This run uses the ASAP7 PDK with modified .lib files. The gates' delay, capacitance and power values were changed, so the results differ from those of the original ASAP7. The other PDK files (.lef, .gds, wire RC) are unchanged.

<file path="src/rtl/cpu_bus_pkg.sv">
// Shared types for the CPU memory-port slice: arbiter FSM states, bus width defaults, requester id.
package cpu_bus_pkg;

    localparam int ADDR_W_DEF = 32;
    localparam int DATA_W_DEF = 32;

    typedef enum logic [1:0] {
        IDLE   = 2'd0,
        BUSY_I = 2'd1,
        BUSY_D = 2'd2
    } arb_state_t;

    typedef enum logic {
        REQ_I = 1'b0,
        REQ_D = 1'b1
    } req_id_t;

endpackage

</file>
<file path="src/rtl/arb_watchdog.sv">
// Busy-cycle watchdog: clr restarts, en counts one cycle; expired is combinational and flags the
// enabled cycle that would bring the count to TIMEOUT_CYCLES.
module arb_watchdog
    import cpu_bus_pkg::*;
#(
    parameter int TIMEOUT_CYCLES = 64
) (
    input  logic clk,
    input  logic rst,
    input  logic clr,
    input  logic en,
    output logic expired
);

    localparam int CW = $clog2(TIMEOUT_CYCLES + 1);

    logic [CW-1:0] cnt_q, cnt_d;

    always_comb begin
        cnt_d = cnt_q;
        if (clr) begin
            cnt_d = '0;
        end else if (en && (cnt_q != CW'(TIMEOUT_CYCLES))) begin
            cnt_d = cnt_q + CW'(1);
        end
    end

    // Firing one count early lets the abort land exactly TIMEOUT_CYCLES busy cycles after grant.
    assign expired = en && (cnt_q == CW'(TIMEOUT_CYCLES - 1));

    always_ff @(posedge clk) begin
        if (!rst) begin
            cnt_q <= '0;
        end else begin
            cnt_q <= cnt_d;
        end
    end

endmodule

</file>
<file path="src/rtl/mem_port_arbiter.sv">
// Single-outstanding arbiter of fetch and LSU onto one memory port; data priority with a fetch
// anti-starvation streak limit. Grant 1 cycle after request, rvalid 1 cycle after mem_ack or timeout.
module mem_port_arbiter
    import cpu_bus_pkg::*;
#(
    parameter int ADDR_W         = ADDR_W_DEF,
    parameter int DATA_W         = DATA_W_DEF,
    parameter int MAX_DSTREAK    = 4,
    parameter int TIMEOUT_CYCLES = 64
) (
    input  logic                clk,
    input  logic                rst,
    input  logic                i_req,
    input  logic [ADDR_W-1:0]   i_addr,
    output logic                i_gnt,
    output logic                i_rvalid,
    output logic [DATA_W-1:0]   i_rdata,
    output logic                i_err,
    input  logic                d_req,
    input  logic                d_we,
    input  logic [DATA_W/8-1:0] d_be,
    input  logic [ADDR_W-1:0]   d_addr,
    input  logic [DATA_W-1:0]   d_wdata,
    output logic                d_gnt,
    output logic                d_rvalid,
    output logic [DATA_W-1:0]   d_rdata,
    output logic                d_err,
    output logic                mem_req,
    output logic                mem_we,
    output logic [DATA_W/8-1:0] mem_be,
    output logic [ADDR_W-1:0]   mem_addr,
    output logic [DATA_W-1:0]   mem_wdata,
    input  logic                mem_ack,
    input  logic [DATA_W-1:0]   mem_rdata
);

    localparam int BE_W = DATA_W / 8;
    localparam int SW   = $clog2(MAX_DSTREAK + 1);

    arb_state_t          state_q, state_d;
    logic [SW-1:0]       dstreak_q, dstreak_d;
    logic                i_gnt_q, i_gnt_d, d_gnt_q, d_gnt_d;
    logic                i_rvalid_q, i_rvalid_d, d_rvalid_q, d_rvalid_d;
    logic [DATA_W-1:0]   i_rdata_q, i_rdata_d, d_rdata_q, d_rdata_d;
    logic                i_err_q, i_err_d, d_err_q, d_err_d;
    logic                mem_req_q, mem_req_d, mem_we_q, mem_we_d;
    logic [BE_W-1:0]     mem_be_q, mem_be_d;
    logic [ADDR_W-1:0]   mem_addr_q, mem_addr_d;
    logic [DATA_W-1:0]   mem_wdata_q, mem_wdata_d;

    logic                grant;
    logic                busy;
    logic                expired;
    req_id_t             winner;
    logic [DATA_W-1:0]   resp_dat;

    assign busy     = (state_q != IDLE);
    assign winner   = (i_req && (!d_req || (dstreak_q == SW'(MAX_DSTREAK)))) ? REQ_I : REQ_D;
    // Stores and timeouts both return zero data.
    assign resp_dat = (mem_ack && !mem_we_q) ? mem_rdata : '0;

    always_comb begin
        state_d     = state_q;
        dstreak_d   = dstreak_q;
        grant       = 1'b0;
        i_gnt_d     = 1'b0;
        d_gnt_d     = 1'b0;
        i_rvalid_d  = 1'b0;
        d_rvalid_d  = 1'b0;
        i_rdata_d   = i_rdata_q;
        d_rdata_d   = d_rdata_q;
        i_err_d     = i_err_q;
        d_err_d     = d_err_q;
        mem_req_d   = mem_req_q;
        mem_we_d    = mem_we_q;
        mem_be_d    = mem_be_q;
        mem_addr_d  = mem_addr_q;
        mem_wdata_d = mem_wdata_q;
        case (state_q)
            IDLE: begin
                if (i_req || d_req) begin
                    grant     = 1'b1;
                    mem_req_d = 1'b1;
                    if (winner == REQ_I) begin
                        state_d     = BUSY_I;
                        i_gnt_d     = 1'b1;
                        mem_we_d    = 1'b0;
                        mem_be_d    = {BE_W{1'b1}};
                        mem_addr_d  = i_addr;
                        mem_wdata_d = '0;
                        dstreak_d   = '0;
                    end else begin
                        state_d     = BUSY_D;
                        d_gnt_d     = 1'b1;
                        mem_we_d    = d_we;
                        mem_be_d    = d_be;
                        mem_addr_d  = d_addr;
                        mem_wdata_d = d_wdata;
                        if (!i_req) begin
                            dstreak_d = '0;
                        end else if (dstreak_q != SW'(MAX_DSTREAK)) begin
                            dstreak_d = dstreak_q + SW'(1);
                        end
                    end
                end
            end
            BUSY_I, BUSY_D: begin
                if (mem_ack || expired) begin
                    state_d   = IDLE;
                    mem_req_d = 1'b0;
                    if (state_q == BUSY_I) begin
                        i_rvalid_d = 1'b1;
                        i_rdata_d  = resp_dat;
                        i_err_d    = !mem_ack;
                    end else begin
                        d_rvalid_d = 1'b1;
                        d_rdata_d  = resp_dat;
                        d_err_d    = !mem_ack;
                    end
                end
            end
            default: state_d = IDLE;
        endcase
    end

    arb_watchdog #(
        .TIMEOUT_CYCLES(TIMEOUT_CYCLES)
    ) u_watchdog (
        .clk    (clk),
        .rst    (rst),
        .clr    (grant),
        .en     (busy && !mem_ack),
        .expired(expired)
    );

    always_ff @(posedge clk) begin
        if (!rst) begin
            state_q     <= IDLE;
            dstreak_q   <= '0;
            i_gnt_q     <= 1'b0;
            d_gnt_q     <= 1'b0;
            i_rvalid_q  <= 1'b0;
            d_rvalid_q  <= 1'b0;
            i_rdata_q   <= '0;
            d_rdata_q   <= '0;
            i_err_q     <= 1'b0;
            d_err_q     <= 1'b0;
            mem_req_q   <= 1'b0;
            mem_we_q    <= 1'b0;
            mem_be_q    <= '0;
            mem_addr_q  <= '0;
            mem_wdata_q <= '0;
        end else begin
            state_q     <= state_d;
            dstreak_q   <= dstreak_d;
            i_gnt_q     <= i_gnt_d;
            d_gnt_q     <= d_gnt_d;
            i_rvalid_q  <= i_rvalid_d;
            d_rvalid_q  <= d_rvalid_d;
            i_rdata_q   <= i_rdata_d;
            d_rdata_q   <= d_rdata_d;
            i_err_q     <= i_err_d;
            d_err_q     <= d_err_d;
            mem_req_q   <= mem_req_d;
            mem_we_q    <= mem_we_d;
            mem_be_q    <= mem_be_d;
            mem_addr_q  <= mem_addr_d;
            mem_wdata_q <= mem_wdata_d;
        end
    end

    assign i_gnt     = i_gnt_q;
    assign d_gnt     = d_gnt_q;
    assign i_rvalid  = i_rvalid_q;
    assign d_rvalid  = d_rvalid_q;
    assign i_rdata   = i_rdata_q;
    assign d_rdata   = d_rdata_q;
    assign i_err     = i_err_q;
    assign d_err     = d_err_q;
    assign mem_req   = mem_req_q;
    assign mem_we    = mem_we_q;
    assign mem_be    = mem_be_q;
    assign mem_addr  = mem_addr_q;
    assign mem_wdata = mem_wdata_q;

endmodule

</file>
<file path="config.mk">
export PLATFORM = asap7
export DESIGN_NAME = mem_port_arbiter
export DESIGN_NICKNAME = d
export VERILOG_FILES = /design/src/rtl/cpu_bus_pkg.sv /design/src/rtl/arb_watchdog.sv /design/src/rtl/mem_port_arbiter.sv
export SDC_FILE = /design/constraint.sdc
export NUM_CORES = 1
export LEC_CHECK = 0
export CAP_MARGIN = 20
export CORE_MARGIN = 3
export CORE_UTILIZATION = 63
export CORNER = TC
export DETAILED_ROUTE_END_ITERATION = 6
export DONT_BUFFER_PORTS = 1
export GPL_TIMING_DRIVEN = 0
export PLACE_DENSITY = 0.91
export SYNTH_ARGS = -nofsm -noshare
export SYNTH_HDL_FRONTEND = slang
export SYNTH_SLANG_ARGS = --single-unit
export TC_NLDM_LIB_FILES = /design/modified/asap7sc7p5t_AO_RVT_TT_nldm_211120.lib /design/modified/asap7sc7p5t_INVBUF_RVT_TT_nldm_220122.lib /design/modified/asap7sc7p5t_OA_RVT_TT_nldm_211120.lib /design/modified/asap7sc7p5t_SIMPLE_RVT_TT_nldm_211120.lib /design/modified/asap7sc7p5t_SEQ_RVT_TT_nldm_220123.lib
</file>
<file path="constraint.sdc">
# times in ps, capacitances in fF
create_clock -name clk -period 350 [get_ports clk]
set_clock_uncertainty 5 [all_clocks]
set_input_delay 70 -clock clk [delete_from_list [all_inputs] [get_ports clk]]
set_output_delay 70 -clock clk [all_outputs]
set_load 1 [all_outputs]
</file>
<file path="asap7_excerpts/config.mk">
# Some lines of asap7/config.mk
# A value set with ?= is a default, which the design's own settings replace.
export DONT_USE_CELLS          = *x1p*_ASAP7* *xp*_ASAP7*
export DONT_USE_CELLS          += SDF* ICG*
export PLACE_DENSITY ?= 0.60
export MIN_ROUTING_LAYER       ?= M2
export MIN_CLK_ROUTING_LAYER   ?= M4
export MAX_ROUTING_LAYER       ?= M7
</file>
<file path="asap7_excerpts/tech.lef">
# Some lines of asap7/lef/asap7_tech_1x_201209.lef
LAYER M2
  TYPE ROUTING ;
  DIRECTION HORIZONTAL ;
  WIDTH 0.018 ;
  PITCH 0.045 0.036 ;
END M2
LAYER M3
  TYPE ROUTING ;
  DIRECTION VERTICAL ;
  PITCH 0.036 ;
  WIDTH 0.018 ;
END M3
LAYER M4
  TYPE ROUTING ;
  DIRECTION HORIZONTAL ;
  PITCH 0.048 ;
  WIDTH 0.024 ;
END M4
LAYER M5
  TYPE ROUTING ;
  DIRECTION VERTICAL ;
  PITCH 0.048 ;
  WIDTH 0.024 ;
END M5
LAYER M6
  TYPE ROUTING ;
  DIRECTION HORIZONTAL ;
  PITCH 0.064 ;
  WIDTH 0.032 ;
END M6
LAYER M7
  TYPE ROUTING ;
  DIRECTION VERTICAL ;
  PITCH 0.064 ;
  WIDTH 0.032 ;
  TYPE ROUTING ;
  DIRECTION VERTICAL ;
END M7
# Some lines of asap7/lef/asap7sc7p5t_28_R_1x_220121a.lef
SITE asap7sc7p5t
  CLASS CORE ;
  SIZE 0.054 BY 0.270 ;
END asap7sc7p5t
</file>
<file path="asap7_excerpts/setRC.tcl">
# Some lines of asap7/setRC.tcl
# Resistance in kohm and capacitance in fF, per um of wire. Final timing uses extracted values instead.
set_layer_rc -layer M2 -resistance 4.62311E-02 -capacitance 1.84542E-01
set_layer_rc -layer M3 -resistance 3.63251E-02 -capacitance 1.53955E-01
set_layer_rc -layer M4 -resistance 2.03083E-02 -capacitance 1.89434E-01
set_layer_rc -layer M5 -resistance 1.93005E-02 -capacitance 1.71593E-01
set_layer_rc -layer M6 -resistance 1.18619E-02 -capacitance 1.76146E-01
set_layer_rc -layer M7 -resistance 1.25311E-02 -capacitance 1.47030E-01
set_wire_rc -signal -resistance 3.23151E-02 -capacitance 1.73323E-01
set_wire_rc -clock -resistance 5.13971E-02 -capacitance 1.44549E-01
</file>
<file path="asap7_excerpts/modified/cells.lib">
/* modified .lib (not the original values) */
/* An excerpt, not the whole library; the values are the modified ones that the flow read. It holds,
   for a selection of cell families, the type with the most total area after synthesis (run 1). Some
   cells of the worst setup path after layout (run 1) are included. Delay tables are given for some
   arcs of that path, cut to the rows and columns near its slews and loads. Where several tables fit
   an arc's edges, the slowest sets its delay; tables that set no delay on this path are left out.
   The other tables are samples, cut to their first index points. Units and nominal conditions, the
   same in each file, are given once. Everything else is left out. */
/* /design/modified/asap7sc7p5t_AO_RVT_TT_nldm_211120.lib (modified) */
library (asap7sc7p5t_AO_RVT_TT_nldm_211120) {
  delay_model : table_lookup;
  capacitive_load_unit (1,ff);
  leakage_power_unit : "1pW";
  time_unit : "1ps";
  voltage_unit : "1V";
  nom_voltage : 0.7;
  lu_table_template (delay_template_7x7_x1) {
    variable_1 : input_net_transition;
    variable_2 : total_output_net_capacitance;
  }
  power_lut_template (power_template_7x7_x1) {
    variable_1 : input_transition_time;
    variable_2 : total_output_net_capacitance;
  }
  cell (AO21x1_ASAP7_75t_R) {
    area : 0.08748;
    leakage_power () {
      value : 81.2931;
    }
    pin (Y) {
      direction : output;
      function : "(A1 * A2) + (B)";
      internal_power () {
        related_pin : "B";
        when : "(!A1 * !A2)";
        rise_power (power_template_7x7_x1) {
          index_1 ("5, 10, 20");
          index_2 ("0.72, 1.44");
          values ( \
            "0.0737826, 0.076742", \
            "0.0707458, 0.073538", \
            "0.0677703, 0.0701236" \
          );
        }
      }
    }
    pin (A1) {
      direction : input;
      capacitance : 0.683911;
    }
    pin (A2) {
      direction : input;
      capacitance : 0.701125;
    }
    pin (B) {
      direction : input;
      capacitance : 0.702007;
    }
  }
  cell (AO32x1_ASAP7_75t_R) {
    area : 0.11664;
    pin (Y) {
      direction : output;
      function : "(A1 * A2 * A3) + (B1 * B2)";
      timing () {
        related_pin : "B1";
        timing_sense : positive_unate;
        timing_type : combinational;
        when : "(A1 * A2 * !A3 * B2)";
        cell_rise (delay_template_7x7_x1) {
          index_1 ("20, 40");
          index_2 ("0.72, 1.44");
          values ( \
            "34.366, 39.27", \
            "41.3461, 46.3476" \
          );
        }
      }
    }
    pin (A1) {
      direction : input;
      capacitance : 0.617951;
    }
    pin (A2) {
      direction : input;
      capacitance : 0.512753;
    }
    pin (A3) {
      direction : input;
      capacitance : 0.572352;
    }
    pin (B1) {
      direction : input;
      capacitance : 0.544953;
    }
    pin (B2) {
      direction : input;
      capacitance : 0.493394;
    }
  }
}
/* /design/modified/asap7sc7p5t_INVBUF_RVT_TT_nldm_220122.lib (modified) */
library (asap7sc7p5t_INVBUF_RVT_TT_nldm_211120) {
  lu_table_template (delay_template_7x7_x1) {
    variable_1 : input_net_transition;
    variable_2 : total_output_net_capacitance;
  }
  cell (BUFx2_ASAP7_75t_R) {
    area : 0.0729;
    leakage_power () {
      value : 109.141;
    }
    pin (Y) {
      direction : output;
      function : "A";
    }
    pin (A) {
      direction : input;
      capacitance : 0.523593;
    }
  }
  cell (BUFx4f_ASAP7_75t_R) {
    area : 0.11664;
    pin (Y) {
      direction : output;
      function : "A";
      timing () {
        related_pin : "A";
        timing_sense : positive_unate;
        timing_type : combinational;
        cell_rise (delay_template_7x7_x1) {
          index_1 ("5, 10, 20, 40");
          index_2 ("2.88, 5.76, 11.52");
          values ( \
            "14.313, 17.1565, 22.4127", \
            "15.7823, 18.676, 23.9384", \
            "18.6585, 21.5172, 26.7481", \
            "23.1022, 26.0506, 31.348" \
          );
        }
      }
    }
    pin (A) {
      direction : input;
      capacitance : 0.984106;
    }
  }
  cell (INVx1_ASAP7_75t_R) {
    area : 0.04374;
    leakage_power () {
      value : 41.9502;
    }
    pin (Y) {
      direction : output;
      function : "!A";
      timing () {
        related_pin : "A";
        timing_sense : negative_unate;
        timing_type : combinational;
        cell_fall (delay_template_7x7_x1) {
          index_1 ("10, 20");
          index_2 ("0.72, 1.44, 2.88, 5.76");
          values ( \
            "11.8781, 15.6458, 22.8487, 37.1898", \
            "15.5634, 20.5964, 28.3386, 42.6534" \
          );
        }
      }
    }
    pin (A) {
      direction : input;
      capacitance : 0.812106;
    }
  }
}
/* /design/modified/asap7sc7p5t_OA_RVT_TT_nldm_211120.lib (modified) */
library (asap7sc7p5t_OA_RVT_TT_nldm_211120) {
  lu_table_template (delay_template_7x7_x1) {
    variable_1 : input_net_transition;
    variable_2 : total_output_net_capacitance;
  }
  power_lut_template (power_template_7x7_x1) {
    variable_1 : input_transition_time;
    variable_2 : total_output_net_capacitance;
  }
  cell (OA211x2_ASAP7_75t_R) {
    area : 0.11664;
    leakage_power () {
      value : 133.095;
    }
    pin (Y) {
      direction : output;
      function : "(A1 * B * C) + (A2 * B * C)";
      timing () {
        related_pin : "A1";
        timing_sense : positive_unate;
        timing_type : combinational;
        cell_rise (delay_template_7x7_x1) {
          index_1 ("5, 10, 20");
          index_2 ("1.44, 2.88, 5.76");
          values ( \
            "23.9653, 27.7792, 34.147", \
            "25.2488, 29.0676, 35.4278", \
            "28.0684, 31.8733, 38.2148" \
          );
        }
      }
      internal_power () {
        related_pin : "C";
        when : "(!A1 * A2 * B)";
        rise_power (power_template_7x7_x1) {
          index_1 ("5, 10, 20");
          index_2 ("1.44, 2.88, 5.76");
          values ( \
            "0.156908, 0.162062, 0.168647", \
            "0.155264, 0.160534, 0.167572", \
            "0.154094, 0.15896, 0.165574" \
          );
        }
      }
    }
    pin (A1) {
      direction : input;
      capacitance : 0.541782;
    }
    pin (A2) {
      direction : input;
      capacitance : 0.573768;
    }
    pin (B) {
      direction : input;
      capacitance : 0.437131;
    }
    pin (C) {
      direction : input;
      capacitance : 0.448944;
    }
  }
}
/* /design/modified/asap7sc7p5t_SIMPLE_RVT_TT_nldm_211120.lib (modified) */
library (asap7sc7p5t_SIMPLE_RVT_TT_nldm_211120) {
  lu_table_template (delay_template_7x7_x1) {
    variable_1 : input_net_transition;
    variable_2 : total_output_net_capacitance;
  }
  cell (AND3x1_ASAP7_75t_R) {
    area : 0.08748;
    leakage_power () {
      value : 41.3116;
    }
    pin (Y) {
      direction : output;
      function : "(A * B * C)";
      timing () {
        related_pin : "A";
        timing_sense : positive_unate;
        timing_type : combinational;
        cell_rise (delay_template_7x7_x1) {
          index_1 ("5, 10, 20");
          index_2 ("0.72, 1.44, 2.88");
          values ( \
            "17.7416, 20.8053, 26.0449", \
            "18.7912, 21.8932, 27.0726", \
            "21.1127, 24.1256, 29.356" \
          );
        }
      }
    }
    pin (A) {
      direction : input;
      capacitance : 0.754886;
    }
    pin (B) {
      direction : input;
      capacitance : 0.707859;
    }
    pin (C) {
      direction : input;
      capacitance : 0.706931;
    }
  }
  cell (NAND2x1_ASAP7_75t_R) {
    area : 0.08748;
    leakage_power () {
      value : 45.6178;
    }
    pin (Y) {
      direction : output;
      function : "(!A) + (!B)";
      timing () {
        related_pin : "A";
        timing_sense : negative_unate;
        timing_type : combinational;
        cell_rise (delay_template_7x7_x1) {
          index_1 ("5, 10, 20");
          index_2 ("0.72, 1.44");
          values ( \
            "12.9714, 16.6766", \
            "15.1156, 18.9425", \
            "19.6884, 23.4431" \
          );
        }
      }
    }
    pin (A) {
      direction : input;
      capacitance : 1.23773;
    }
    pin (B) {
      direction : input;
      capacitance : 1.23791;
    }
  }
  cell (NOR2x1_ASAP7_75t_R) {
    area : 0.08748;
    leakage_power () {
      value : 48.4171;
    }
    pin (Y) {
      direction : output;
      function : "(!A * !B)";
      timing () {
        related_pin : "A";
        timing_sense : negative_unate;
        timing_type : combinational;
        cell_rise (delay_template_7x7_x1) {
          index_1 ("5, 10");
          index_2 ("0.72, 1.44");
          values ( \
            "10.5406, 13.727", \
            "12.2483, 15.4599" \
          );
        }
      }
    }
    pin (A) {
      direction : input;
      capacitance : 1.19162;
    }
    pin (B) {
      direction : input;
      capacitance : 1.21044;
    }
  }
  cell (OR3x1_ASAP7_75t_R) {
    area : 0.08748;
    leakage_power () {
      value : 88.9079;
    }
    pin (Y) {
      direction : output;
      function : "(A) + (B) + (C)";
      timing () {
        related_pin : "A";
        timing_sense : positive_unate;
        timing_type : combinational;
        cell_fall (delay_template_7x7_x1) {
          index_1 ("20, 40");
          index_2 ("1.44, 2.88, 5.76");
          values ( \
            "42.5509, 50.1206, 63.3162", \
            "49.6591, 57.3106, 70.4707" \
          );
        }
      }
    }
    pin (A) {
      direction : input;
      capacitance : 0.739386;
    }
    pin (B) {
      direction : input;
      capacitance : 0.691328;
    }
    pin (C) {
      direction : input;
      capacitance : 0.691685;
    }
  }
  cell (XOR2x2_ASAP7_75t_R) {
    area : 0.16038;
    leakage_power () {
      value : 172.292;
    }
    pin (Y) {
      direction : output;
      function : "(A * !B) + (!A * B)";
      timing () {
        related_pin : "A";
        timing_sense : positive_unate;
        timing_type : combinational;
        when : "!B";
        cell_rise (delay_template_7x7_x1) {
          index_1 ("5, 10, 20");
          index_2 ("1.44, 2.88");
          values ( \
            "32.9242, 38.508", \
            "34.6483, 40.2283", \
            "37.8453, 43.3993" \
          );
        }
      }
    }
    pin (A) {
      direction : input;
      capacitance : 1.22471;
    }
    pin (B) {
      direction : input;
      capacitance : 1.2928;
    }
  }
}
/* /design/modified/asap7sc7p5t_SEQ_RVT_TT_nldm_220123.lib (modified) */
library (asap7sc7p5t_SEQ_RVT_TT_nldm_220123) {
  lu_table_template (delay_template_7x7) {
    variable_1 : input_net_transition;
    variable_2 : total_output_net_capacitance;
  }
  power_lut_template (passive_power_template_7x1) {
    variable_1 : input_transition_time;
  }
  cell (DFFHQNx1_ASAP7_75t_R) {
    area : 0.2916;
    leakage_power () {
      value : 94.1922;
    }
    pin (QN) {
      direction : output;
      function : "IQN";
      timing () {
        related_pin : "CLK";
        timing_sense : non_unate;
        timing_type : rising_edge;
        cell_rise (delay_template_7x7) {
          index_1 ("10, 20");
          index_2 ("0.72, 1.44");
          values ( \
            "44.7224, 49.2105", \
            "47.72, 52.2094" \
          );
        }
      }
    }
    pin (CLK) {
      direction : input;
      capacitance : 0.66463;
      internal_power () {
        when : "(!D * !QN)";
        fall_power (passive_power_template_7x1) {
          index_1 ("5, 10");
          values ( \
            "0.682866, 0.678782" \
          );
        }
      }
    }
    pin (D) {
      direction : input;
      capacitance : 0.782351;
    }
    ff (IQN,IQNN) {
      clocked_on : "CLK";
      next_state : "!D";
    }
  }
}
</file>
The following results are with the modified .lib, not the original.
* Cells and area after synthesis (run 1), for the excerpt's cell types
** Cells by type
- DFFHQNx1 :: number 152, area of all instances 44.323 um^2
- AO21x1 :: number 96, area of all instances 8.398 um^2
- OA211x2 :: number 70, area of all instances 8.165 um^2
- AO32x1 :: number 67, area of all instances 7.815 um^2
- INVx1 :: number 148, area of all instances 6.474 um^2
- AND3x1 :: number 41, area of all instances 3.587 um^2
- BUFx2 :: number 46, area of all instances 3.353 um^2
- OR3x1 :: number 8, area of all instances 0.700 um^2
- XOR2x2 :: number 3, area of all instances 0.481 um^2
- NAND2x1 :: number 4, area of all instances 0.350 um^2
- NOR2x1 :: number 4, area of all instances 0.350 um^2
- BUFx4f :: number 1, area of all instances 0.117 um^2
- types not in the excerpt (18) :: number 90, area of all instances 9.302 um^2
- all cells :: number 730, area of all instances 93.414 um^2

* Cell delays on the worst setup path of the routed design (run 1)
Loads are pin plus wire capacitance. Wire resistance can move a delay away from a plain table lookup.
** Launch
- Kind :: reg2reg
- Clock arrival at the launching flip-flop :: 72.0 ps
** Arcs
- DFFHQNx1 :: timing arc CLK -> QN, edges rise -> rise, input wire delay 0.0 ps, slew at the input 15.4 ps, output load 1.03 fF, arc delay 48.3 ps
- BUFx4f :: timing arc A -> Y, edges rise -> rise, input wire delay 0.1 ps, slew at the input 19.0 ps, output load 6.22 fF, arc delay 21.5 ps
- INVx1 :: timing arc A -> Y, edges rise -> fall, input wire delay 0.3 ps, slew at the input 15.8 ps, output load 2.88 fF, arc delay 26.0 ps
- OR3x1 :: timing arc A -> Y, edges fall -> fall, input wire delay 0.1 ps, slew at the input 35.5 ps, output load 1.97 fF, arc delay 50.7 ps
- AOI211x1 :: timing arc B -> Y, edges fall -> rise, input wire delay 0.2 ps, slew at the input 27.1 ps, output load 2.68 fF, arc delay 37.3 ps
- BUFx3 :: timing arc A -> Y, edges rise -> rise, input wire delay 0.5 ps, slew at the input 68.2 ps, output load 8.08 fF, arc delay 34.7 ps
- BUFx3 :: timing arc A -> Y, edges rise -> rise, input wire delay 0.2 ps, slew at the input 26.6 ps, output load 7.19 fF, arc delay 25.9 ps
- AO32x1 :: timing arc B1 -> Y, edges rise -> rise, input wire delay 1.7 ps, slew at the input 23.9 ps, output load 1.35 fF, arc delay 39.9 ps
** At the end point
- Data arrival time :: 359.6 ps
- Data required time :: 403.8 ps
- Path slack :: 44.2 ps

The following results are with the modified .lib, not the original.
==> impl_metrics.py, run 1 <==
metrics = {
    "sta": {
        "min_period_over_period_pct": 87.37,
        "finalCriticalPeriod_ps": 305.8,
        "drv_slew": 0,
        "rsz0062_at_grt": "false",
        "timing_hold_violations_final": 0,
        "fin_setup_tns_ps": 0,
        "setup-violations-final": 0,
        "worst_slew_pin_slew_ps": 86.56,
        "fmax_mhz": 3270,
        "relSlewSlack_pct": 72.95,
    },
    "final_layout": {
        "area_growth_pct": 13.20,
        "diodes": 0,
        "layout-drive-gt1-share_pct": 34.52,
        "design_area_um2": 105.7,
        "finalNetCount": 943,
    },
    "critical_path": {
        "cp_top_family": "buffers and inverters",
        "path_class": "flop to flop",
        "critPathCaptureType": "flop",
        "critPathLaunchType": "flop",
        "cp_cell_sequence": "BUFx4f, INVx1, OR3x1, AOI211x1, BUFx3, BUFx3, AO32x1",
        "worstPathArrival_ps": 360,
        "cp_max_fo": 10,
        "path_buf_inv": 4,
        "r2r_setup_slack_ps": 44,
        "ff2ff_path_depth": 7,
        "cp_slowest_stage_delay_ps": 51,
        "worst-path-stages": 7,
        "required_ps": 404,
        "cpMaxStageDelayCell": "OR3x1",
        "worst_path_most_repeated_cell": "BUFx3",
    },
    "global_route": {
        "grt_max_degree": 17,
        "grtUsageTotal_pct": 9.873,
        "grt_pass1_wl_mm": 3.951,
        "overflow": 0,
        "grt_pass1_vias": 6590,
    },
    "clock_network": {
        "ctsRootBufferMaster": "BUFx4",
        "post_cts_resized": 0,
        "cts.sinks": 152,
        "clk_pin_slew_ps": 17,
        "cts_tree": "done",
        "cts_buffer_depth": 2,
        "clock_latency_ps": 74,
        "h-tree-depth": 4,
        "cts_buffers": 17,
        "cts_hold_buf": 12,
        "post-cts-setup-buffers": 0,
    },
    "logic_synthesis": {
        "ys_warn_count": 1,
        "synth_area_leaders": "DFFHQNx1 47%, AO21x1 9.0%, OA211x2 8.7%",
        "synth_cells": 730,
        "synth.top_cell.area_share_pct": 47.45,
        "seq_area_frac_synth_pct": 47.45,
        "synth_nets": 868,
        "syn_area_per_cell_um2": 0.1280,
        "ys_seq_elements": 152,
        "synth_cell_type_count": 30,
        "yosysTopAreaCell": "DFFHQNx1",
        "syn_area_um2": 93.41,
    },
    "drt": {
        "via_per_inst": 8.236,
        "finalWirelength_mm": 2.881,
        "dr.pass1.iters": 4,
        "drtIter0Drc": 280,
        "ant_nets": 0,
        "vias": 7454,
        "wl_per_cell_um": 3.183,
        "drc": 0,
    },
    "worst_hold_path": {
        "hold_class": "input port to flop",
        "min_path_cells": 1,
    },
    "die": {
        "die_area_um2": 330.4,
        "io_pins": 278,
        "initial_core_util_pct": 64.72,
        "rows": 44,
        "die_w_um": 18.18,
        "coreArea_um2": 144.3,
        "fp.dieH_um": 18.18,
    },
    "run": {
        "drv_cap": 0,
    },
    "placement": {
        "place_congestion": 0.5896,
        "numPortBuffers": 0,
        "dpl_cell_area_um2": 95.98,
        "dp_hpwl_mm": 2.281,
    },
    "pwr": {
        "total_power_w": 0.001343,
        "powerDensity_nw_per_um2": 12700,
        "leakage_nw": 61.18,
        "vdd_drop_max_uv": 3991,
    },
    "status": {
        "status": "finished, final reports clean",
    },
}
layer usage:
metal,vias to the layer above,routed length [µm],global-route usage [%]
M7,-,0,0
M1,2658,-,-
M5,4,285,5.877
M3,778,1217,17.61
M2,3817,718,15.21
M6,0,0,0
M4,197,659,10.72
power breakdown:
part,leakage (nW),internal [W],switching (W)
clock,6.14,0.000241,0.000270
sequential,13.8,0.000663,0.0000108
combinational,41.2,0.0000544,0.000104
logic make-up (layout without fill, tap and decap cells):
logic type | after synthesis | in the layout | share of synthesized area [%]
compound gates | 255 | 255 | 29.05
xor+xnor | 4 | 4 | 0.6867
buf+inv | 217 | 304 | 13.11
flops | 152 | 152 | 47.45
simple gates | 102 | 102 | 9.708
sequential cells by signal (all words and copies together), names as in the netlist, 2 cells and up:
signal,cells
d_rdata,32
i_rdata,32
mem_addr,32
mem_wdata,32
u_watchdog.cnt_q,7
mem_be,4
dstreak_q,3
state_q,2
Yosys cell counts:
master and count:
AOI211x1 1, OA211x2 70, OR2x2 2, AO22x1 4
AND3x1 41, BUFx3 14, XNOR2x2 1, AND2x2 38
AO31x2 1, AO21x2 6, AO32x1 67, AOI21x1 2
OAI21x1 3, XOR2x2 3, OA21x2 4, INVx1 148
BUFx2 46, BUFx4f 1, OR3x1 8, NOR3x1 1
DFFHQNx1 152, OA31x2 1, AO21x1 96, NAND2x1 4
AND4x1 1, OR4x1 2, NOR2x1 4, BUFx6f 7
AND5x1 1, INVx2 1
path summary, 6_finish.rpt:
path                            start             endpoint
hold / removal             d_addr[15]         mem_addr[15]
hold reg to reg   u_watchdog.cnt_q[5]  u_watchdog.cnt_q[5]
setup / recovery           state_q[1]        mem_wdata[18]
setup reg to reg           state_q[1]        mem_wdata[18]
through the flow:
| step | util (%) | hold WS [ps] | std cells | worst slack, ps |
|---|---|---|---|---|
| after floorplan | - | 56.41 | 730 | 60.33 |
| after global placement | 66.49 | 58.16 | 818 | 35.64 |
| after detailed placement | 66.49 | 58.63 | 818 | 32.96 |
| after CTS | 71.04 | 0.01207 | 861 | 47.73 |
| after global routing | 73.26 | 0.02369 | 905 | 33.85 |
| final | 73.26 | 2.195 | 905 | 44.22 |
area by class of cell:
type	count	area (µm²)
Clock buffer	20	4.214
Sequential cell	152	44.32
Tap cell	88	2.566
Multi-Input combinational cell	361	36.84
Fill cell	628	38.59
Inverter	149	6.532
Timing Repair Buffer	56	4.082
Clock inverter	11	1.473
Buffer	68	5.715
cells in the final DEF, fill, tap and decap left out, types with 6 or more instances in the layout:
cell type,n
AO21x2,6
AO32x1,67
BUFx2,102
BUFx10,17
INVx1,148
BUFx6f,7
AND3x1,41
AND2x2,38
OA211x2,70
OR3x1,8
AO21x1,96
DFFHQNx1,152
BUFx3,14
worst reg2reg max path, stage delays in order, from the launching register on:
cell      delay (ps)
DFFHQNx1          48
BUFx4f            22
INVx1             26
OR3x1             51
AOI211x1          38
BUFx3             35
BUFx3             26
AO32x1            42
Power figures use the tool's default switching activity.
==> run 2, diff against run 1 <==
ABC_AREA = 1   (was unset)
The following results are with the modified .lib, not the original.
==> impl_metrics.py, run 2 <==
metrics = {
    "status": {
        "status": "finished, final reports clean",
    },
    "clock_network": {
        "cts.sinks": 152,
        "ctsRootBufferMaster": "BUFx4",
        "h-tree-depth": 4,
        "clk_pin_slew_ps": 18,
        "cts_buffer_depth": 2,
        "post-cts-setup-buffers": 0,
        "cts_tree": "done",
        "clock_latency_ps": 73,
        "cts_buffers": 17,
    },
    "critical_path": {
        "ff2ff_path_depth": 8,
        "cpMaxStageDelayCell": "DFFHQNx1",
        "path_class": "flop to flop",
        "required_ps": 413,
        "cp_cell_sequence": "INVx2, AND2x2, OAI21x1, INVx3, NAND2x2, BUFx4f, OAI21x1, BUFx2",
        "path_buf_inv": 4,
        "critPathLaunchType": "flop",
        "r2r_setup_slack_ps": 50,
        "cp_top_family": "buffers and inverters",
        "r2r-start": "dstreak_q[2]",
        "worst_path_most_repeated_cell": "OAI21x1",
        "critPathCaptureType": "flop",
        "rr_endpoint": "mem_addr[10]",
        "cp_max_fo": 10,
        "cp_slowest_stage_delay_ps": 59,
        "worstPathArrival_ps": 363,
    },
    "die": {
        "initial_core_util_pct": 64.48,
        "coreArea_um2": 156.9,
        "die_area_um2": 348.7,
        "rows": 46,
        "fp.dieH_um": 18.67,
        "io_pins": 278,
        "die_w_um": 18.67,
    },
    "final_layout": {
        "final_common_cell": "INVx1",
        "finalNetCount": 1034,
        "final.fill_count": 742,
        "diodes": 0,
        "layout-drive-gt1-share_pct": 34.80,
        "area_growth_pct": 11.67,
        "layout_common_cells": "179 x INVx1, 152 x DFFHQNx1, 94 x AND2x2, 89 x BUFx2, 71 x OA21x2",
        "utilization_pct": 72.01,
    },
    "logic_synthesis": {
        "seq_area_frac_synth_pct": 43.80,
        "synth_common_cells": "179 x INVx1, 152 x DFFHQNx1, 94 x AND2x2, 71 x OA21x2, 66 x NAND2x1",
        "yosysTopAreaCell": "DFFHQNx1",
        "synth_simple_gate_area_share_pct": 20.75,
        "synth-compound-area-share_pct": 22.29,
        "synth_cells": 825,
        "ys_seq_elements": 152,
        "synth_comb_area_leader": "compound AO/OA/AOI/OAI gates",
        "synth.top_cell.area_share_pct": 43.80,
        "synth_ff_type": "DFFHQNx1",
        "synth_xor_area_share_pct": 0.1585,
        "synth_area_leaders": "DFFHQNx1 44%, AND2x2 8.1%, INVx1 7.7%",
        "syn_area_um2": 101.2,
        "synth.most_common_cell": "INVx1",
        "syn_area_per_cell_um2": 0.1227,
        "synth_nets": 963,
        "synth_adder_area_share_pct": 0,
        "ys_warn_count": 1,
        "synth_cell_type_count": 24,
        "async_reset_ff_share_pct": 0,
    },
    "global_route": {
        "grtUsageTotal_pct": 9.535,
        "grt_max_degree": 17,
        "overflow": 0,
        "grt_pass1_wl_mm": 4.018,
        "grt_pass1_vias": 6978,
    },
    "sta": {
        "worst_slew_pin_slew_ps": 75.75,
        "relSlewSlack_pct": 76.33,
        "finalCriticalPeriod_ps": 300.3,
        "timing_hold_violations_final": 0,
        "drv_slew": 0,
        "fmax_mhz": 3330,
        "rsz0062_at_grt": "false",
        "setup-violations-final": 0,
        "min_period_over_period_pct": 85.79,
        "fin_worst_hold_slack_ps": 2.614,
        "fin_setup_tns_ps": 0,
        "final.setup.worst_slack_ps": 49.74,
    },
    "placement": {
        "place_congestion": 0.5577,
        "preCtsSetupSlack_ps": 61.60,
        "dp_hpwl_mm": 2.182,
        "numPortBuffers": 0,
    },
    "drt": {
        "drc": 0,
        "drtIter0Drc": 141,
        "finalWirelength_mm": 2.831,
        "via_per_inst": 7.214,
        "ant_nets": 0,
        "vias": 7214,
        "wl_per_cell_um": 2.831,
        "dr.pass1.iters": 4,
    },
    "pwr": {
        "vdd_drop_max_uv": 5213,
        "leakage_nw": 61.57,
        "total_power_w": 0.001452,
        "powerDensity_nw_per_um2": 12850,
    },
    "worst_hold_path": {
        "min_path_cells": 2,
        "whs_endpoint": "mem_be[3]",
        "hold_class": "input port to flop",
        "worstHoldStart": "d_be[3]",
    },
    "run": {
        "drv_cap": 0,
    },
}
[run 2: cell count changes after synthesis, sizes merged, moves of 36 or more]
cell,previous run,this run
AO21,102,6
OA211,70,0
NAND2,4,71
OA21,4,71
AND2,38,95
OAI21,3,43
INV,149,185
[run 2: power by group]
group	switching, W	internal (W)
Sequential	0.0000206	0.000685
Combinational	0.000152	0.0000827
Clock	0.000257	0.000255
Total	0.000430	0.00102
[run 2: what timing repair did]
| item | 4_1_cts | 5_1_grt |
|---|---|---|
| setup endpoints to repair | 0 | 0 |
| hold endpoints to repair | 26 | 0 |
| hold buffers | 52 | 0 |
| resized for setup | 0 | 0 |
[run 2: layout make-up]
type | instances | area (µm²) | area share [%]
plain buffers | 55 | 4.943 | 4.374
flip-flops and latches | 152 | 44.32 | 39.22
multi-input cells | 433 | 43.71 | 38.68
repair buffers | 52 | 3.791 | 3.354
well taps | 92 | 2.683 | 2.374
inverters | 185 | 8.223 | 7.276
clock buffers | 23 | 4.564 | 4.038
clock inverters | 8 | 0.7727 | 0.6838
[run 2: kinds of logic after synthesis]
kind of cell	after synthesis
buf+inv	240
simple gates	236
compound gates	196
flops	152
xor+xnor	1
[run 2: worst max path at each step]
stage                  from            to  slack, ps  cells past startpoint
2_1_floorplan           rst  mem_addr[10]         87                      8
3_3_place_gp            rst  mem_addr[16]         62                      8
3_5_place_dp            rst   mem_addr[7]         62                      8
4_1_cts        dstreak_q[2]  mem_addr[27]         55                      8
5_1_grt        dstreak_q[2]  mem_addr[10]         36                      8
6_report       dstreak_q[2]  mem_addr[10]         50                      8
[run 2: metal layers]
metal | global-route usage, % | vias to the layer above | wire length [µm] | part of all wire, %
M4 | 9.919 | 176 | 634 | 22
M7 | 0 | - | 0 | 0
M2 | 15.97 | 3609 | 795 | 28
M6 | 0 | 0 | 0 | 0
M3 | 16.73 | 693 | 1146 | 40
M5 | 5.058 | 2 | 253 | 8.9
M1 | - | 2734 | - | -
[run 2: metrics by stage]
step | std cells | instance area (µm²)
4_1_cts | 1000 | 113.0
5_1_grt | 1000 | 113.0
3_5_place_dp | 917 | 103.9
3_3_place_gp | 917 | 103.9
2_1_floorplan | 825 | 101.2
6_report | 1000 | 113.0
==> run 3, diff against run 2 <==
CORE_MARGIN = unset   (was 3)
SLEW_MARGIN = 20   (was unset)
The following results are with the modified .lib, not the original.
==> impl_metrics.py, run 3 (synthesized netlist as in run 2, its figures left out) <==
metrics = {
    "status": {
        "status": "finished, final reports clean",
    },
    "sta": {
        "finalCriticalPeriod_ps": 296.7,
        "worst_slew_pin_slew_ps": 76.34,
        "fin_setup_tns_ps": 0,
        "timing_hold_violations_final": 0,
        "drv_slew": 0,
        "setup-violations-final": 0,
        "final.setup.worst_slack_ps": 53.25,
        "rsz0062_at_grt": "false",
        "relSlewSlack_pct": 76.14,
        "min_period_over_period_pct": 84.79,
        "fmax_mhz": 3370,
    },
    "die": {
        "fp.dieH_um": 14.67,
        "io_pins": 278,
        "die_w_um": 14.67,
        "die_area_um2": 215.3,
        "rows": 46,
        "initial_core_util_pct": 64.48,
        "coreArea_um2": 156.9,
    },
    "drt": {
        "ant_nets": 0,
        "drtIter0Drc": 135,
        "via_per_inst": 7.072,
        "drc": 0,
        "dr.pass1.iters": 4,
        "wl_per_cell_um": 2.214,
        "finalWirelength_mm": 2.216,
        "vias": 7079,
    },
    "critical_path": {
        "required_ps": 412,
        "worstPathArrival_ps": 359,
        "r2r_setup_slack_ps": 53,
        "r2r-start": "dstreak_q[2]",
        "critPathCaptureType": "flop",
        "cp_max_fo": 10,
        "path_class": "flop to flop",
        "critPathLaunchType": "flop",
        "rr_endpoint": "mem_addr[27]",
        "ff2ff_path_depth": 8,
    },
    "clock_network": {
        "cts.sinks": 152,
        "cts_hold_buf": 52,
        "post-cts-setup-buffers": 0,
        "ctsRootBufferMaster": "BUFx4",
        "cts_buffers": 17,
        "clock_latency_ps": 73,
        "h-tree-depth": 4,
        "post_cts_resized": 0,
        "cts_buffer_depth": 2,
        "cts_tree": "done",
        "clk_pin_slew_ps": 18,
    },
    "final_layout": {
        "multi_input_area_um2": 43.71,
        "final_common_cell": "INVx1",
        "finalNetCount": 1034,
        "area_growth_pct": 12.27,
        "layout_common_cells": "179 x INVx1, 152 x DFFHQNx1, 94 x AND2x2, 89 x BUFx2, 71 x OA21x2",
        "design_area_um2": 113.6,
        "final.fill_count": 727,
        "fin_cells": 1001,
        "diodes": 0,
        "seqCellArea_um2": 44.32,
        "layout-drive-gt1-share_pct": 34.87,
    },
    "worst_hold_path": {
        "hold_class": "input port to flop",
        "min_path_cells": 2,
        "worstHoldStart": "d_be[0]",
        "whs_endpoint": "mem_be[0]",
    },
    "run": {
        "drv_cap": 0,
    },
    "placement": {
        "dpl_cell_area_um2": 103.9,
        "preCtsSetupSlack_ps": 62.40,
        "dp_cells": 917,
        "numPortBuffers": 0,
        "place_congestion": 0.5875,
        "dp_hpwl_mm": 1.627,
    },
    "global_route": {
        "grt_pass1_vias": 6741,
        "grt_max_degree": 17,
        "overflow": 0,
        "grtUsageTotal_pct": 12.51,
        "grt_pass1_wl_mm": 3.339,
    },
    "pwr": {
        "leakage_nw": 62.39,
        "powerDensity_nw_per_um2": 13110,
        "vdd_drop_max_uv": 4279,
    },
}
## run 3: cell types whose count changed in the layout (fill, tap and decap cells not counted), sizes merged
cell  delta
BUF      +2
INV      -1
## run 3: routing by layer
layer | part of all wire [%] | global-route usage [%] | up-vias | wire (µm)
M7 | 0 | 0 | - | 0
M6 | 0 | 0 | 0 | 0
M5 | 7.7 | 6.129 | 0 | 171
M4 | 18 | 8.934 | 170 | 388
M3 | 45 | 23.93 | 624 | 991
M2 | 30 | 22.79 | 3550 | 664
M1 | - | - | 2735 | -
## run 3: final cells by class
type                    instances  area share [%]
repair buffers                 52           3.336
plain buffers                  55           4.350
inverters                     185           7.237
flip-flops and latches        152           39.01
clock buffers                  25           4.658
well taps                      92           2.361
multi-input cells             433           38.47
clock inverters                 7          0.5774
## run 3: worst max path at each step
stage	slack [ps]	cells after the start	startpoint	endpoint
after floorplan	87	8	rst	mem_addr[10]
final	53	8	dstreak_q[2]	mem_addr[27]
after CTS	56	8	dstreak_q[2]	mem_addr[7]
after global routing	45	8	dstreak_q[2]	mem_addr[27]
after global placement	64	8	rst	mem_addr[16]
after detailed placement	62	8	rst	mem_addr[7]
## run 3: through the flow
stage               total power [W]  hold WS (ps)  utilization, %
CTS                        0.001487         1.671           72.40
floorplan                 0.0009136         50.02               -
finish                     0.001489         3.353           72.40
global placement          0.0009345         51.38           66.19
detailed placement        0.0009373         51.64           66.19
global route               0.001518        0.2784           72.40
## run 3: power by group
part           switching [W]  internal, W  total (W)
sequential         0.0000211     0.000684   0.000706
clock               0.000261     0.000293   0.000554
combinational       0.000147    0.0000827   0.000230
## run 3: critical path, cell delays in order, from the launching register on
cell	delay, ps
DFFHQNx1	59
INVx2	23
AND2x2	22
OAI21x1	35
INVx3	43
NAND2x2	37
BUFx4f	32
OAI21x1	12
BUFx2	19
